File: src/rtl/cache_lru_fill_sched.sv
// cache_lru_fill_sched: buffers line fills, shares cache_lru between fills and accesses; optional CACHE_LRU_FILL_SCHED_STATS_EN counters
module cache_lru_fill_sched #(
  parameter int NUM_SETS        = 64,
  parameter int NUM_WAYS        = 4,
  parameter int TAG_WIDTH       = 20,
  parameter int FIFO_DEPTH      = 4,
  parameter int MAX_FILL_BURST  = 4,
  parameter int SET_INDEX_WIDTH = $clog2(NUM_SETS),
  parameter int WAY_INDEX_WIDTH = $clog2(NUM_WAYS),
  parameter int CNT_WIDTH       = $clog2(FIFO_DEPTH) + 1
) (
  input  logic                       clk,
  input  logic                       reset,
  input  logic                       fill_req_valid,
  input  logic [SET_INDEX_WIDTH-1:0] fill_req_set,
  input  logic [TAG_WIDTH-1:0]       fill_req_tag,
  output logic                       fill_req_ready,
  input  logic                       acc_req,
  input  logic [SET_INDEX_WIDTH-1:0] acc_set,
  output logic                       acc_grant,
  output logic                       lru_fill_en,
  output logic [SET_INDEX_WIDTH-1:0] lru_fill_set,
  input  logic [WAY_INDEX_WIDTH-1:0] lru_fill_way,
  output logic                       lru_access_en,
  output logic [SET_INDEX_WIDTH-1:0] lru_access_set,
  output logic                       tag_wr_en,
  output logic [SET_INDEX_WIDTH-1:0] tag_wr_set,
  output logic [WAY_INDEX_WIDTH-1:0] tag_wr_way,
  output logic [TAG_WIDTH-1:0]       tag_wr_tag,
  output logic [CNT_WIDTH-1:0]       fills_pending
`ifdef CACHE_LRU_FILL_SCHED_STATS_EN
  ,
  output logic [31:0]                fill_count,
  output logic [31:0]                preempt_count
`endif
);
  localparam int PW = $clog2(FIFO_DEPTH);
  localparam int SW = $clog2(MAX_FILL_BURST + 1);
  localparam logic [PW-1:0] P1 = PW'(1);
  localparam logic [SW-1:0] S1 = SW'(1);
  logic [SET_INDEX_WIDTH-1:0] set_mem [FIFO_DEPTH];
  logic [TAG_WIDTH-1:0]       tag_mem [FIFO_DEPTH];
  logic [PW-1:0]              rd_q, wr_q;
  logic [CNT_WIDTH-1:0]       cnt_q;
  logic [SW-1:0]              starve_q;
  logic                       v_q;
  logic [SET_INDEX_WIDTH-1:0] set_q;
  logic [TAG_WIDTH-1:0]       tag_q;
  logic                       full, empty, starved, push, pop, denied;
  assign full    = cnt_q == CNT_WIDTH'(FIFO_DEPTH);
  assign empty   = cnt_q == '0;
  assign starved = acc_req && starve_q == SW'(MAX_FILL_BURST);
  // Outputs toward cache_lru are held quiet during reset so discarded fills never touch LRU state
  assign pop     = !reset && !empty && !starved;
  assign push    = fill_req_valid && !full;
  assign acc_grant = !reset && !pop && acc_req;
  assign denied  = acc_req && !acc_grant;
  assign fill_req_ready = !full;
  assign lru_fill_en    = pop;
  assign lru_fill_set   = pop ? set_mem[rd_q] : '0;
  assign lru_access_en  = acc_grant;
  assign lru_access_set = acc_grant ? acc_set : '0;
  assign tag_wr_en      = v_q;
  assign tag_wr_set     = set_q;
  assign tag_wr_tag     = tag_q;
  assign tag_wr_way     = v_q ? lru_fill_way : '0;
  assign fills_pending  = cnt_q;
  always_ff @(posedge clk) begin
    if (push) begin
      set_mem[wr_q] <= fill_req_set;
      tag_mem[wr_q] <= fill_req_tag;
    end
  end
  always_ff @(posedge clk) begin
    if (reset) begin
      rd_q     <= '0;
      wr_q     <= '0;
      cnt_q    <= '0;
      starve_q <= '0;
      v_q      <= 1'b0;
      set_q    <= '0;
      tag_q    <= '0;
    end else begin
      wr_q     <= push ? wr_q + P1 : wr_q;
      rd_q     <= pop ? rd_q + P1 : rd_q;
      cnt_q    <= cnt_q + CNT_WIDTH'(push) - CNT_WIDTH'(pop);
      starve_q <= denied ? (starved ? starve_q : starve_q + S1) : '0;
      v_q      <= pop;
      set_q    <= lru_fill_set;
      tag_q    <= pop ? tag_mem[rd_q] : '0;
    end
  end
`ifdef CACHE_LRU_FILL_SCHED_STATS_EN
  always_ff @(posedge clk) begin
    if (reset) begin
      fill_count    <= '0;
      preempt_count <= '0;
    end else begin
      fill_count    <= fill_count + 32'(pop);
      preempt_count <= preempt_count + 32'(denied);
    end
  end
`endif
endmodule
File: config.mk
export PLATFORM = ihp-sg13g2
export DESIGN_NAME = cache_lru_fill_sched
export DESIGN_NICKNAME = d
export VERILOG_FILES = /design/src/rtl/cache_lru_fill_sched.sv
export SDC_FILE = /design/constraint.sdc
export NUM_CORES = 1
export LEC_CHECK = 0
export ABC_AREA = 1
export BUFFER_PORTS_ARGS = -buffer_cell sg13g2_buf_1
export CORE_AREA = 18 18 233 236
export DETAILED_ROUTE_END_ITERATION = 10
export DIE_AREA = 0 0 251 254
export GPL_TIMING_DRIVEN = 0
export PLACE_DENSITY = 0.51
export SYNTH_ARGS = -nofsm -noshare
export SYNTH_HDL_FRONTEND = slang
export SYNTH_SLANG_ARGS = --single-unit
File: constraint.sdc
create_clock -name clk -period 1.9 [get_ports clk]
set_clock_uncertainty 0.1 [all_clocks]
set_input_delay 0.475 -clock clk [delete_from_list [all_inputs] [get_ports clk]]
set_output_delay 0.475 -clock clk [all_outputs]
set_load 0.01 [all_outputs]
# Word level (Yosys, flattened, before mapping)
# Memory sizes are Yosys's and may differ from the RTL's. A register that Yosys moved wholly into a read port is not among the register bits.
# Cells that the tools add are included.
# word_totals
register_bits,17
latch_bits,0
ram_bits,104
romBits,0
inputBits,38
output_inout_bits,48
word_cells,40
n_memories,2
# memory_table
name,depth,width,rd,rd_ports_with_merged_regs,wr,line,source
tag_mem,4,20,1,1,1,42,logic [TAG_WIDTH-1:0] tag_mem [FIFO_DEPTH];
set_mem,4,6,1,1,1,41,logic [SET_INDEX_WIDTH-1:0] set_mem [FIFO_DEPTH];
# op_classes
add_sub_neg,5
mul,0
n_div,0
order_cmp,0
eq_ne,2
shift,0
n_mux,7
bitwise_logic,2
reduce_logical,16
# op_table
cell,n
$mux W6,2
$logic_and A1 B1 Y1,7
$eq A3 B3 Y1 const B,2
$logic_not A1 Y1,6
$mux W2,3
$add A2 B1 Y2 const B,2
$reduce_or A2 Y1,2
$add A3 B1 Y3,1
$add A3 B1 Y3 const B,1
$logic_not A3 Y1,1
$sub A3 B1 Y3,1
$mux W1,2
$not A1 Y1,2

# Logic depth before layout (Yosys ltp)
# Gate-level depths: netlist of run 1.
# depth
word_depth,11
mapped_depth,10
depth_no_buf,10

# Worst setup path before layout of run 1
# No wires, ideal clock.
# synth_path
path_type,input-to-output
from,input reset
to,output lru_access_en
arrival_time_ns,1.117
t_required_ns,1.325
path_slack_ns,0.208
stages,8
path_buffers,4
path_cell_list,buf_8 a21oi_1 nand2_1 buf_2 nand3_1 buf_1 inv_1 buf_1
# synth_between
elab_chain_cells,6
# synth_rtl
element,line,source
start: declaration,13,"input logic reset,"
$logic_not A1 Y1 *,"54, 56",
$logic_and A1 B1 Y1 (2 in series),54,assign pop = !reset && !empty && !starved;
$logic_not A1 Y1,56,assign acc_grant = !reset && !pop && acc_req;
$logic_and A1 B1 Y1 * (2 in series),56,
end: declaration,24,"output logic lru_access_en,"
# Mark *: on every way between the ends. The rest lies on a longest branch, timed or not.

# Final worst setup path of run 1
# layout_path
from,register starve_q[0]
to,output lru_access_set[4]
# layout_between
elab_chain_cells,8
# layout_rtl
element,line,source
start: declaration,45,logic [SW-1:0] starve_q;
start signal: assignment,87,starve_q <= denied ? (starved ? starve_q : starve_q + S1) : '0;
$eq A3 B3 Y1,52,assign starved = acc_req && starve_q == SW'(MAX_FILL_BURST);
$logic_and A1 B1 Y1,52,
$logic_not A1 Y1,54,
$logic_and A1 B1 Y1,54,
$logic_not A1 Y1,56,
$logic_and A1 B1 Y1 (2 in series),56,
$mux W6,62,assign lru_access_set = acc_grant ? acc_set : '0;
end: declaration,25,"output logic [SET_INDEX_WIDTH-1:0] lru_access_set,"
# Every way passes these cells.

==> impl_summary.log, run 1 <==
INFO  metric post-route-period-util = 95.3%
INFO  metric detail_route.wl_per_cell = 25.7 um
INFO  metric worst-slew-pin-transition = 0.327 ns
INFO  metric max-clock-path-buffers = 3
INFO  metric fin_crit = 1.81 ns
INFO  metric final-instance-count-excl-fill = 1003
INFO  metric count_of_different_cell_masters_after_synthesis = 24
INFO  metric dp_hpwl = 19.2 mm
INFO  metric final_max_slew_viol_count = 0
INFO  metric netlist_instances = 657
INFO  metric global_route.overflow_total = 0
INFO  metric post_drt_via_cell_ratio = 5.12
INFO  metric synth.yosys.seq_area_share = 61.4%
INFO  metric min_path_cells = 2
INFO  metric grt_max_degree = 17
INFO  metric place_area = 13300 um2
INFO  metric cp_cell_sequence = nor2_2 > nand3_1 > buf_2 > nand2_2 > nand3_1 > buf_4 > nor2b_1 > buf_1
INFO  metric regToRegEndpoint = fills_pending[2]
INFO  metric tapcell.inserted = 0
INFO  metric worst_r2r_path_depth = 18
INFO  metric floorplan_row_count = 57
INFO  metric total_leakage_power = 2010 nW
INFO  metric vdd_drop_max = 11.6 mV
INFO  metric first_global_vias = 5381
INFO  metric setup.worst_path.end_class = primary output
INFO  metric place_inst = 919
INFO  metric antenna_violating_nets_post_route = 0
INFO  metric yosys_warnings = 1
INFO  metric outcome = finished, violations left
INFO  metric timing.critical_path.from = starve_q[0]
INFO  metric required_time_at_the_endpoint_of_the_critical_path = 1.32 ns
INFO  metric first_iter_violations = 235
INFO  metric worst-endpoint-arrival = 1.24 ns
INFO  metric ys_ff_latch = 143
INFO  metric cts_clk_pin_slew_worst_paths = 0.03 ns
INFO  metric min_delay_worst_endpoint = wr_q[1]
INFO  metric chipWidth = 251 um
INFO  metric chipHeight = 254 um
INFO  metric coreArea = 46200 um2
INFO  metric numCtsBuffers = 49
INFO  metric finalSetupViolCount = 0
INFO  metric criticalPathCategory = flip-flop to primary output
INFO  metric totalPowerFinal = 0.0120 W
INFO  metric power_per_unit_of_standard_cell_area = 790 nW/um2
INFO  metric fmaxAchievable = 0.552 GHz
INFO  metric finalNetCount = 1028
INFO  metric syn_area_per_cell = 17.4 um2
INFO  metric max_stage_delay = 0.18 ns
INFO  metric max_slew_margin = 87.0%
INFO  metric clkLatencyLatePin = 0.37 ns
INFO  metric ys.flop_type = sg13g2_dfrbpq_1
INFO  metric top_level_ports = 86
INFO  metric final_layout_size_suffix_gt1_share = 11.6%
INFO  metric routed_vias = 5138
INFO  metric die_area = 63800 um2
INFO  metric start_kind = flip-flop
INFO  metric final_design_area_no_fill = 15200 um2
INFO  metric drc_violations = 0
INFO  metric grt_util_all_layers = 5.46%
INFO  metric violated_checks = fanout limit
INFO  metric hold_violations = 0
INFO  metric cts_tree = built
INFO  metric grt_setup_unrepaired = true
INFO  metric ctsRootBufferMaster = sg13g2_buf_8
INFO  metric worstHoldPathType = input port to flip-flop
INFO  metric htree_levels = 5
INFO  metric min-delay-start = reset
INFO  metric flow.area_growth_from_synthesis = 32.8%
INFO  metric drt-pass1-iter-count = 4
INFO  metric cts.sink_count = 143
INFO  metric gp_congestion = 0.464
INFO  metric timing.reg2reg.setup_slack = 0.23 ns
INFO  metric initial_utilization = 24.7%
INFO  metric synth.cell_area = 11400 um2
INFO  metric critPathMostFrequentCell = sg13g2_nand3_1
INFO  metric grt_pass1_wl = 38.6 mm
INFO  metric antenna-diode-count = 0
INFO  metric crit_slowest_cell = sg13g2_dfrbpq_2
INFO  metric r2r-start = starve_q[0]
INFO  metric max_cap_violations = 0
INFO  metric path_max_fanout = 7
INFO  metric fanout_violations = 1
INFO  metric place.port_buffers = 84
INFO  metric antenna_violations_before_repair = 0
INFO  metric routed_wirelength = 25.8 mm
-- worst max path at each step --
stage,cells after the start,endpoint,slack (ns)
floorplan,8,lru_access_en,0.21
global placement,7,lru_fill_set[3],-0.09
detailed placement,9,lru_fill_set[3],-0.40
CTS,23,fills_pending[2],0.006
global route,8,lru_access_set[1],-0.04
finish,8,lru_access_set[4],0.09
-- cell families (layout without fill, tap and decap cells) --
family	count (synthesis)	in the layout	share of synthesized area, %
AND/OR/NAND/NOR	190	190	12.8
AO/OA/AOI/OAI	179	179	14.4
XOR/XNOR	3	3	0.382
flip-flops	143	143	61.4
buffers and inverters	115	319	6.85
multiplexers	26	26	4.13
other	1	143	0.0636
-- area by class of cell --
cell class	instances	area, um2
clock buffers	49	1500
plain buffers	43	399
repair buffers	143	1090
tie cells	143	1040
multi-input cells	398	3650
flip-flops and latches	143	7020
fillers	3068	31100
inverters	69	379
clock inverters	15	81.6
-- synth_stat cells, types with 5 or more instances --
| cell type | number | area (um2) |
|---|---|---|
| sg13g2_o21ai_1 | 125 | 1130 |
| sg13g2_nand2_2 | 5 | 54.4 |
| sg13g2_dfrbpq_1 | 143 | 7010 |
| sg13g2_a21oi_1 | 47 | 426 |
| sg13g2_nand2_1 | 113 | 820 |
| sg13g2_nor2b_1 | 7 | 63.5 |
| sg13g2_nand2b_1 | 7 | 63.5 |
| sg13g2_buf_1 | 20 | 145 |
| sg13g2_buf_2 | 23 | 209 |
| sg13g2_a22oi_1 | 6 | 65.1 |
| sg13g2_nor3_1 | 8 | 72.6 |
| sg13g2_mux2_1 | 26 | 472 |
| sg13g2_nor2_1 | 41 | 298 |
| sg13g2_nand3_1 | 6 | 54.4 |
| sg13g2_inv_1 | 69 | 376 |
-- cells in the final DEF, fill, tap and decap left out --
master / instances
sg13g2_a21oi_2: 2
sg13g2_nor2b_1: 3
sg13g2_nand2b_1: 7
sg13g2_nand2_1: 112
sg13g2_xor2_1: 1
sg13g2_nor3_1: 8
sg13g2_o21ai_1: 125
sg13g2_nor2_2: 2
sg13g2_a21oi_1: 46
sg13g2_xnor2_1: 2
sg13g2_dfrbpq_2: 6
sg13g2_nand3_1: 6
sg13g2_a22oi_1: 6
sg13g2_mux2_1: 26
sg13g2_nand2_2: 6
sg13g2_buf_4: 5
sg13g2_nor2b_2: 5
sg13g2_buf_2: 37
sg13g2_buf_16: 16
sg13g2_inv_2: 2
sg13g2_dfrbpq_1: 137
sg13g2_buf_8: 35
sg13g2_and3_1: 1
sg13g2_buf_1: 142
sg13g2_nor2_1: 40
sg13g2_inv_1: 82
sg13g2_tiehi: 143
-- routing by layer --
layer | track usage [%] | vias up | wire, um
Metal1 | - | 2794 | -
Metal2 | 13.2 | 2271 | 13900
Metal3 | 8.96 | 73 | 11500
Metal4 | 0 | 0 | 381
Metal5 | 0 | - | 0
-- per-stage QoR --
stage	setup WS (ns)	TNS, ns	util [%]	hold slack [ns]
4_1_cts	0.00589	0	32.8	0.112
2_1_floorplan	0.208	0	-	0.144
3_5_place_dp	-0.399	-3.41	28.8	0.158
6_report	0.0888	0	32.8	0.143
3_3_place_gp	-0.0892	-0.523	28.2	0.156
5_1_grt	-0.0443	-0.182	32.8	0.118
-- flip-flops by register name, summed over array words and instances (netlist names), named ones only --
| name | flops |
|---|---|
| tag_wr_en | 1 |
| fills_pending | 3 |
| tag_wr_tag | 20 |
| wr_q | 2 |
| set_mem | 24 |
| tag_mem | 80 |
| tag_wr_set | 6 |
| starve_q | 3 |
| rd_q | 2 |
-- timing repair --
| item | CTS | global route |
|---|---|---|
| pin swaps | 6 | 6 |
| hold buffers | 0 | 0 |
| endpoints found under the hold margin | 0 | 0 |
| endpoints found under the setup margin | 15 | 18 |
| setup buffers | 27 | 6 |
| gates resized for setup | 25 | 17 |
-- worst max-delay path, delay by kind of cell (launching register included) --
kind	cells	cell delay (ns)
simple gates	5	0.35
flops	1	0.18
buf+inv	3	0.32
-- where the power goes --
part,total (W),switching [W],internal (W)
Combinational,0.00217,0.00123,0.000934
Sequential,0.00617,0.000363,0.00581
Clock,0.00362,0.00110,0.00252
Total,0.0120,0.00270,0.00926
No activity file was read; power rests on OpenSTA's default activity.
==> run 2: changes to the inputs <==
--- a/config.mk
+++ b/config.mk
@@ -12,6 +12,8 @@
 export DIE_AREA = 0 0 251 254
 export GPL_TIMING_DRIVEN = 0
 export PLACE_DENSITY = 0.51
+export REMOVE_ABC_BUFFERS = 1
+export SETUP_SLACK_MARGIN = 0.3
 export SYNTH_ARGS = -nofsm -noshare
 export SYNTH_HDL_FRONTEND = slang
 export SYNTH_SLANG_ARGS = --single-unit
==> impl_summary.log, run 2 (synthesis results as in run 1) <==
INFO  metric outcome = finished, violations left
INFO  metric fin_ws = -0.152 ns
INFO  metric grt_pass1_wl = 36.0 mm
INFO  metric hold_violations = 0
INFO  metric worstHoldPathType = flip-flop to flip-flop
INFO  metric ctsRootBufferMaster = sg13g2_buf_8
INFO  metric finalHoldWorstSlack = 0.183 ns
INFO  metric grt_util_all_layers = 4.99%
INFO  metric antenna-diode-count = 0
INFO  metric internal-power = 0.00949 W
INFO  metric grt_setup_unrepaired = true
INFO  metric max_slew_margin = 89.4%
INFO  metric worst-endpoint-arrival = 2.20 ns
INFO  metric cts.sink_count = 143
INFO  metric vdd_drop_max = 9.19 mV
INFO  metric post-route-period-util = 108%
INFO  metric path_max_fanout = 4
INFO  metric power.share.sequential = 50.6%
INFO  metric routed_vias = 5132
INFO  metric drt-pass1-iter-count = 4
INFO  metric chipHeight = 254 um
INFO  metric totalPowerFinal = 0.0122 W
INFO  metric global_route.overflow_total = 0
INFO  metric coreArea = 46200 um2
INFO  metric first_global_vias = 5275
INFO  metric post_drt_via_cell_ratio = 5.11
INFO  metric die_area = 63800 um2
INFO  metric max_cap_violations = 0
INFO  metric grt_max_degree = 17
INFO  metric required_time_at_the_endpoint_of_the_critical_path = 2.04 ns
INFO  metric power.share.switching = 22.2%
INFO  metric numCtsBuffers = 49
INFO  metric htree_levels = 5
INFO  metric fin_crit = 2.05 ns
INFO  metric finalNetCount = 1030
INFO  metric worst-slew-pin-transition = 0.266 ns
INFO  metric floorplan_row_count = 57
INFO  metric power_per_unit_of_standard_cell_area = 785 nW/um2
INFO  metric routed_wirelength = 24.0 mm
INFO  metric max-clock-path-buffers = 3
INFO  metric layout.cells.most_common_list = 143 x sg13g2_tiehi, 138 x sg13g2_dfrbpq_1, 135 x sg13g2_buf_1, 125 x sg13g2_o21ai_1, 112 x sg13g2_nand2_1
INFO  metric clkLatencyLatePin = 0.37 ns
INFO  metric tapcell.inserted = 0
INFO  metric criticalPathCategory = flip-flop to flip-flop
INFO  metric top_level_ports = 86
INFO  metric fmaxAchievable = 0.487 GHz
INFO  metric total_leakage_power = 2000 nW
INFO  metric dp_hpwl = 17.5 mm
INFO  metric commonest_non_fill_non_tap_cell_in_the_layout = sg13g2_tiehi
INFO  metric place.port_buffers = 85
INFO  metric cts_tree = built
INFO  metric fanout_violations = 1
INFO  metric flow.area_growth_from_synthesis = 36.0%
INFO  metric final_max_slew_viol_count = 0
INFO  metric registers.top_by_ff_count = tag_mem
INFO  metric drc_violations = 0
INFO  metric filler_cell_count = 3049
INFO  metric violated_checks = fanout limit, setup timing
INFO  metric cts_clk_pin_slew_worst_paths = 0.03 ns
INFO  metric setup.worst_path.end_class = flip-flop
INFO  metric power.clock.fraction = 29.8%
INFO  metric cts.hold.buffers_added = 0
INFO  metric setup_tns = -0.313 ns
INFO  metric antenna_violating_nets_post_route = 0
INFO  metric power.combinational.fraction = 19.6%
INFO  metric switching_power = 0.00270 W
INFO  metric detail_route.wl_per_cell = 23.8 um
INFO  metric gp_congestion = 0.458
INFO  metric initial_utilization = 24.7%
INFO  metric start_kind = flip-flop
INFO  metric antenna_violations_before_repair = 0
INFO  metric first_iter_violations = 139
INFO  metric finalSetupViolCount = 8
INFO  metric final_layout_size_suffix_gt1_share = 12.9%
INFO  metric largest_reg_flops = 80
INFO  metric chipWidth = 251 um
==> run 2: power groups by stage <==
stage	Clock, W	Sequential, W	Combinational (W)
final	0.00364	0.00616	0.00239
after detailed placement	0	0.00620	0.00200
after CTS	0.00370	0.00617	0.00221
after floorplan	0	0.00622	0.00126
after global placement	0	0.00631	0.00181
after global routing	0.00385	0.00624	0.00271
==> run 2: path summary, 6_finish.rpt <==
path / start / end / slack (ns) / cells past startpoint
max reg2reg: starve_q[0] / fills_pending[2] / -0.15 / 23
min: set_mem[0][5] / set_mem[0][5] / 0.18 / 2
max: starve_q[0] / fills_pending[2] / -0.15 / 23
min reg2reg: set_mem[0][5] / set_mem[0][5] / 0.18 / 2
==> run 2: worst max-delay path, cell delays in order, from the launching register on <==
cell and delay (ns):
sg13g2_dfrbpq_2 0.19, sg13g2_nor2_2 0.06, sg13g2_nand3_1 0.09, sg13g2_buf_1 0.09
sg13g2_buf_1 0.07, sg13g2_buf_2 0.07, sg13g2_buf_2 0.07, sg13g2_buf_2 0.07
sg13g2_buf_2 0.07, sg13g2_buf_1 0.06, sg13g2_buf_1 0.07, sg13g2_buf_1 0.07
sg13g2_buf_1 0.07, sg13g2_buf_1 0.07, sg13g2_buf_1 0.06, sg13g2_buf_1 0.06
sg13g2_buf_1 0.07, sg13g2_nand3_1 0.05, sg13g2_buf_4 0.10, sg13g2_xnor2_1 0.12
sg13g2_nand2_2 0.08, sg13g2_nand3_1 0.05, sg13g2_nand2_1 0.06, sg13g2_nor2b_2 0.05
==> run 2: cell type report <==
class                   count  area, um2  share of cell area, %
tie cells                 143       1040                   6.69
clock inverters            15       81.6                  0.526
repair buffers            188       1820                   11.7
flip-flops and latches    143       7010                   45.2
multi-input cells         398       3660                   23.6
inverters                  69        396                   2.55
clock buffers              49       1500                   9.69
==> run 2: per-layer routing <==
| metal | wire [um] | track usage [%] |
|---|---|---|
| Metal2 | 13000 | 11.8 |
| Metal5 | 0 | 0 |
| Metal3 | 10400 | 8.23 |
| Metal4 | 565 | 0.234 |
==> run 2: what timing repair did <==
item                                    4_1_cts  5_1_grt
gates resized for setup                      57       42
endpoints found under the setup margin       49       73
pin swaps                                    10        4
setup buffers                                28       10
==> run 2: through the flow <==
stage | cell area, um2 | util [%] | std cells | setup WS [ns]
floorplan | 12000 | - | 753 | -0.195
global placement | 12700 | 27.4 | 838 | -1.32
detailed placement | 13100 | 28.4 | 903 | -0.459
CTS | 15100 | 32.7 | 995 | 0.0244
global route | 15500 | 33.6 | 1005 | -0.298
finish | 15500 | 33.6 | 1005 | -0.152
